[src/rtl/mem_arbiter.sv]
// Two-requester arbiter for one shared single-port memory with registered read data.
// Writes complete at the grant edge. Reads hold the memory for one extra cycle to return data.
module mem_arbiter #(
  parameter int DATA_W = 64,
  parameter int ADD_S  = 5
) (
  input  logic              clk,
  input  logic              rst,

  input  logic              req0_valid,
  input  logic              req0_wr,
  input  logic [ADD_S-1:0]  req0_add,
  input  logic [DATA_W-1:0] req0_wdata,
  output logic              req0_ready,
  output logic              rsp0_valid,
  output logic [DATA_W-1:0] rsp0_rdata,

  input  logic              req1_valid,
  input  logic              req1_wr,
  input  logic [ADD_S-1:0]  req1_add,
  input  logic [DATA_W-1:0] req1_wdata,
  output logic              req1_ready,
  output logic              rsp1_valid,
  output logic [DATA_W-1:0] rsp1_rdata,

  output logic [ADD_S-1:0]  mem_add,
  output logic              mem_wr,
  output logic [DATA_W-1:0] mem_data_in,
  input  logic [DATA_W-1:0] mem_data_out,

  output logic              busy
);

  typedef enum logic {
    IDLE      = 1'b0,
    READ_WAIT = 1'b1
  } state_t;

  state_t             state_q, state_d;
  logic               last_grant_q, last_grant_d;
  logic               owner_q, owner_d;
  logic [ADD_S-1:0]   addr_q, addr_d;

  logic               grant_vld;
  logic               grant_idx;
  logic               sel_wr;
  logic [ADD_S-1:0]   sel_add;
  logic [DATA_W-1:0]  sel_wdata;

  always_ff @(posedge clk) begin
    if (rst) begin
      state_q      <= IDLE;
      last_grant_q <= 1'b1;
      owner_q      <= 1'b0;
    end else begin
      state_q      <= state_d;
      last_grant_q <= last_grant_d;
      owner_q      <= owner_d;
    end
  end

  // The latched read address only matters in READ_WAIT, so it carries no reset.
  always_ff @(posedge clk) begin
    addr_q <= addr_d;
  end

  // Requester selection; with both pending, the one not served last time wins.
  always_comb begin
    grant_vld = 1'b0;
    grant_idx = 1'b0;
    if (state_q == IDLE && !rst && (req0_valid || req1_valid)) begin
      grant_vld = 1'b1;
      if (req0_valid && req1_valid) begin
        grant_idx = ~last_grant_q;
      end else begin
        grant_idx = req1_valid;
      end
    end
  end

  always_comb begin
    sel_wr    = grant_idx ? req1_wr    : req0_wr;
    sel_add   = grant_idx ? req1_add   : req0_add;
    sel_wdata = grant_idx ? req1_wdata : req0_wdata;
  end

  // Reset forces every output to its idle value, which also aborts any read in flight.
  always_comb begin
    state_d      = state_q;
    last_grant_d = last_grant_q;
    owner_d      = owner_q;
    addr_d       = addr_q;
    req0_ready   = 1'b0;
    req1_ready   = 1'b0;
    rsp0_valid   = 1'b0;
    rsp1_valid   = 1'b0;
    rsp0_rdata   = '0;
    rsp1_rdata   = '0;
    mem_add      = '0;
    mem_wr       = 1'b0;
    mem_data_in  = '0;
    busy         = 1'b0;

    if (!rst) begin
      case (state_q)
        IDLE: begin
          if (grant_vld) begin
            last_grant_d = grant_idx;
            req0_ready   = ~grant_idx;
            req1_ready   = grant_idx;
            mem_add      = sel_add;
            mem_wr       = sel_wr;
            mem_data_in  = sel_wr ? sel_wdata : '0;
            if (!sel_wr) begin
              state_d = READ_WAIT;
              owner_d = grant_idx;
              addr_d  = sel_add;
            end
          end
        end
        READ_WAIT: begin
          mem_add = addr_q;
          busy    = 1'b1;
          if (owner_q) begin
            rsp1_valid = 1'b1;
            rsp1_rdata = mem_data_out;
          end else begin
            rsp0_valid = 1'b1;
            rsp0_rdata = mem_data_out;
          end
          state_d = IDLE;
        end
        default: state_d = IDLE;
      endcase
    end
  end

endmodule
[config.mk]
export PLATFORM = asap7
export DESIGN_NAME = mem_arbiter
export DESIGN_NICKNAME = d
export VERILOG_FILES = /design/src/rtl/mem_arbiter.sv
export SDC_FILE = /design/constraint.sdc
export NUM_CORES = 1
export LEC_CHECK = 0
export BUFFER_PORTS_ARGS = -buffer_cell BUFx4_ASAP7_75t_R
export CAP_MARGIN = 20
export CORE_ASPECT_RATIO = 0.7
export CORE_MARGIN = 2
export CORE_UTILIZATION = 34
export CORNER = TC
export DETAILED_ROUTE_END_ITERATION = 12
export GPL_TIMING_DRIVEN = 1
export HOLD_SLACK_MARGIN = 10.0
export PLACE_DENSITY = 0.81
export SYNTH_ARGS = -nofsm -noshare
export SYNTH_HDL_FRONTEND = slang
export SYNTH_SLANG_ARGS = --single-unit
[constraint.sdc]
# times in ps, capacitances in fF
create_clock -name clk -period 350 [get_ports clk]
set_input_delay 105 -clock clk [delete_from_list [all_inputs] [get_ports clk]]
set_output_delay 105 -clock clk [all_outputs]
set_load 1 [all_outputs]
==> metrics.yaml <==
cts_tree: "built"
period_share: 1.09
synth_top_cells_by_count: "AND3x1, OA211x2, OA21x2"
synth_area_leaders: "AND3x1, OA211x2, OA21x2"
rsz0062_at_grt: "yes"
num-nets-final: 1081
cp-start-kind: "flip-flop"
gp_congestion: 0.619
wl_um: 3260
synth_top_cell_area_share: 0.245
syn2layout_area_growth_pct: 120
yosysMostFrequentCell: "AND3x1"
vias: 7563
place.detailed.hpwl_um: 2510
synth_flop_cell: "DFFHQNx1"
start_util: 0.354
setup_viol: 202
fin_ws_ps: -32.0
reg2reg_slack_ps: 118
cap_violations: 0
async_flop_share: 0
dr.pass1.iters: 4
worst_pin_slew_ps: 107
syn_area_um2: 46.4
critPathRequiredTime_ps: 245
status: "finished, violations left"
ys_types: 23
violations: "setup timing"
power_density_nw_per_um2: 3340
clk_root_buffer_cell: "BUFx4"
m3_wirelength_um: 1290
wl_m4_um: 643
synth-warning-count: 1
die_height_um: 13.8
wire_per_inst_um: 3.46
clock_latency_ps: 46
syn-num-nets: 674
slowest_delay_ps: 74
end_kind: "primary output"
grt_max_degree: 66
io_pins: 411
synth_top_cell_by_area: "AND3x1"
startpoint: "state_q$_SDFF_PP0_"
syn_inst: 466
final_cell_count_no_fill: 942
final_area_um2: 102
drcViolationCount: 0
wl_m2_um: 870
row_count: 35
cts_max_path_buffers: 2
drive_gt1_frac: 0.736
clock_skew_ps: 0.275
hold_viol: 0
die_w_um: 18.0
r2r_start: "last_grant_q$_SDFFE_PP1P_"
fmax_mhz: 2620
dpl-instance-area_um2: 88.2
utilization: 0.777
fp.coreArea_um2: 131
drv_slew: 0
synth.avg_cell_area_um2: 0.0996
crit_path_top_delay_cell: "DFFHQNx2"
slew_headroom: 0.665
ys_ff_latch: 8
portBuffers: 410
leakage_uw: 0.144
critPathMaxFanout: 37
dieArea_um2: 247
endpoint: "mem_add[3]"
vias_per_cell: 8.03
clkSinkCount: 8
antenna_left: 0
drtIter0Drc: 254
path_cells: "BUFx6f -> NOR2x2 -> BUFx10 -> AO22x1 -> BUFx4"
grt_pass1_vias: 6616
fin_crit_ps: 382
hp-class: "reg -> reg"
cts_buffers: 3
clk_pin_slew_worst_paths_ps: 12
placed_cells: 901
cts_max_level: 1
cp.arrival_ps: 277
overflow: 0
n_antenna_cell: 0
worst-setup-path-type: "reg -> out"
worstRegToRegCells: 5
grt_usage: 0.146
grt_pass1_wl_um: 4470
ir_drop_mv: 2.14
r2r-end: "owner_q$_SDFFE_PP0P_"
synth_seq_area_share: 0.0503
## state kept, by name (all words and copies together) (netlist names)
name          flops
addr_q            5
last_grant_q      1
owner_q           1
state_q           1
## layout make-up
type                       count  area, um2
clock buffer                   4      0.379
sequential                     8       2.36
timing repair buffer         482       59.4
multi-input combinational    367       37.1
tap                           70       2.04
inverter                      11      0.627
fill                         606       29.2
## logic make-up after synthesis
kind of cell	after synthesis	synth area share
AO/OA/AOI/OAI	155	0.370
flip-flops	8	0.0503
AND/OR/NAND/NOR	212	0.427
buffers and inverters	91	0.153
## critical path: cells and delay by family, from the launching register on
family                 cells  cell delay (ps)
buffers and inverters      3               87
DFF                        1               74
AOI/OAI and AO/OA          1               34
and+or+nand+nor            1               22
## through the flow
stage               TNS, ps  total power [uW]  setup WS (ps)  hold WS (ps)
CTS                   -4240               331          -31.3          69.0
floorplan                 0               151           1.08          66.3
detailed placement    -6503               261          -44.7          68.8
global placement      -6182               258          -42.3          68.0
global route          -5792               350          -35.4          71.6
finish                -4792               340          -32.0          69.1
## per-layer routing
layer	vias to the layer above	GRT usage	part of all wire
M1	2624	-	-
M4	331	0.121	0.20
M3	928	0.244	0.39
M6	0	0	0
M7	-	0	0
M5	6	0.114	0.14
M2	3674	0.252	0.27
## placed cells by master (no fill, tap or decap)
| master | instances |
|---|---|
| OA211x2 | 70 |
| OR2x2 | 1 |
| BUFx6f | 86 |
| NAND2x1 | 1 |
| AND4x1 | 65 |
| DFFHQNx2 | 2 |
| NAND2x2 | 1 |
| AND2x6 | 1 |
| OR3x1 | 1 |
| NOR2x2 | 1 |
| INVx1 | 8 |
| AND2x4 | 1 |
| INVx2 | 1 |
| BUFx3 | 16 |
| NOR2x1 | 1 |
| AO21x1 | 5 |
| AO32x1 | 1 |
| AO221x1 | 5 |
| AND5x2 | 1 |
| BUFx4f | 104 |
| OA21x2 | 67 |
| BUFx16f | 2 |
| OAI21x1 | 1 |
| BUFx5 | 1 |
| DFFHQNx1 | 6 |
| INVx6 | 1 |
| BUFx10 | 2 |
| INVx5 | 1 |
| BUFx12f | 28 |
| AND2x2 | 8 |
| AO22x1 | 5 |
| AOI21x1 | 1 |
| BUFx4 | 245 |
| BUFx2 | 2 |
| AND3x1 | 130 |
## report_power, final
part | leakage (uW) | switching (uW) | internal, uW
Clock | 0.000426 | 9.70 | 18.1
Sequential | 0.00192 | 2.22 | 35.2
Combinational | 0.142 | 105 | 169
Total | 0.144 | 117 | 223
## worst min path at each step
stage / to / cells past startpoint / start
floorplan: addr_q[0]$_DFFE_PP_ / 2 / addr_q[0]$_DFFE_PP_
global placement: addr_q[0]$_DFFE_PP_ / 2 / addr_q[0]$_DFFE_PP_
CTS: addr_q[4]$_DFFE_PP_ / 2 / addr_q[4]$_DFFE_PP_
detailed placement: addr_q[1]$_DFFE_PP_ / 2 / addr_q[1]$_DFFE_PP_
global route: addr_q[4]$_DFFE_PP_ / 2 / addr_q[4]$_DFFE_PP_
finish: addr_q[0]$_DFFE_PP_ / 2 / addr_q[0]$_DFFE_PP_
## timing repair
item	4_1_cts	5_1_grt
gates resized for setup	259	87
setup endpoints to repair	203	202
hold buffers	0	0
cloned	22	4
setup buffers	13	2
pin swaps	47	46
Note: power is estimated with default switching activity, not from simulation.
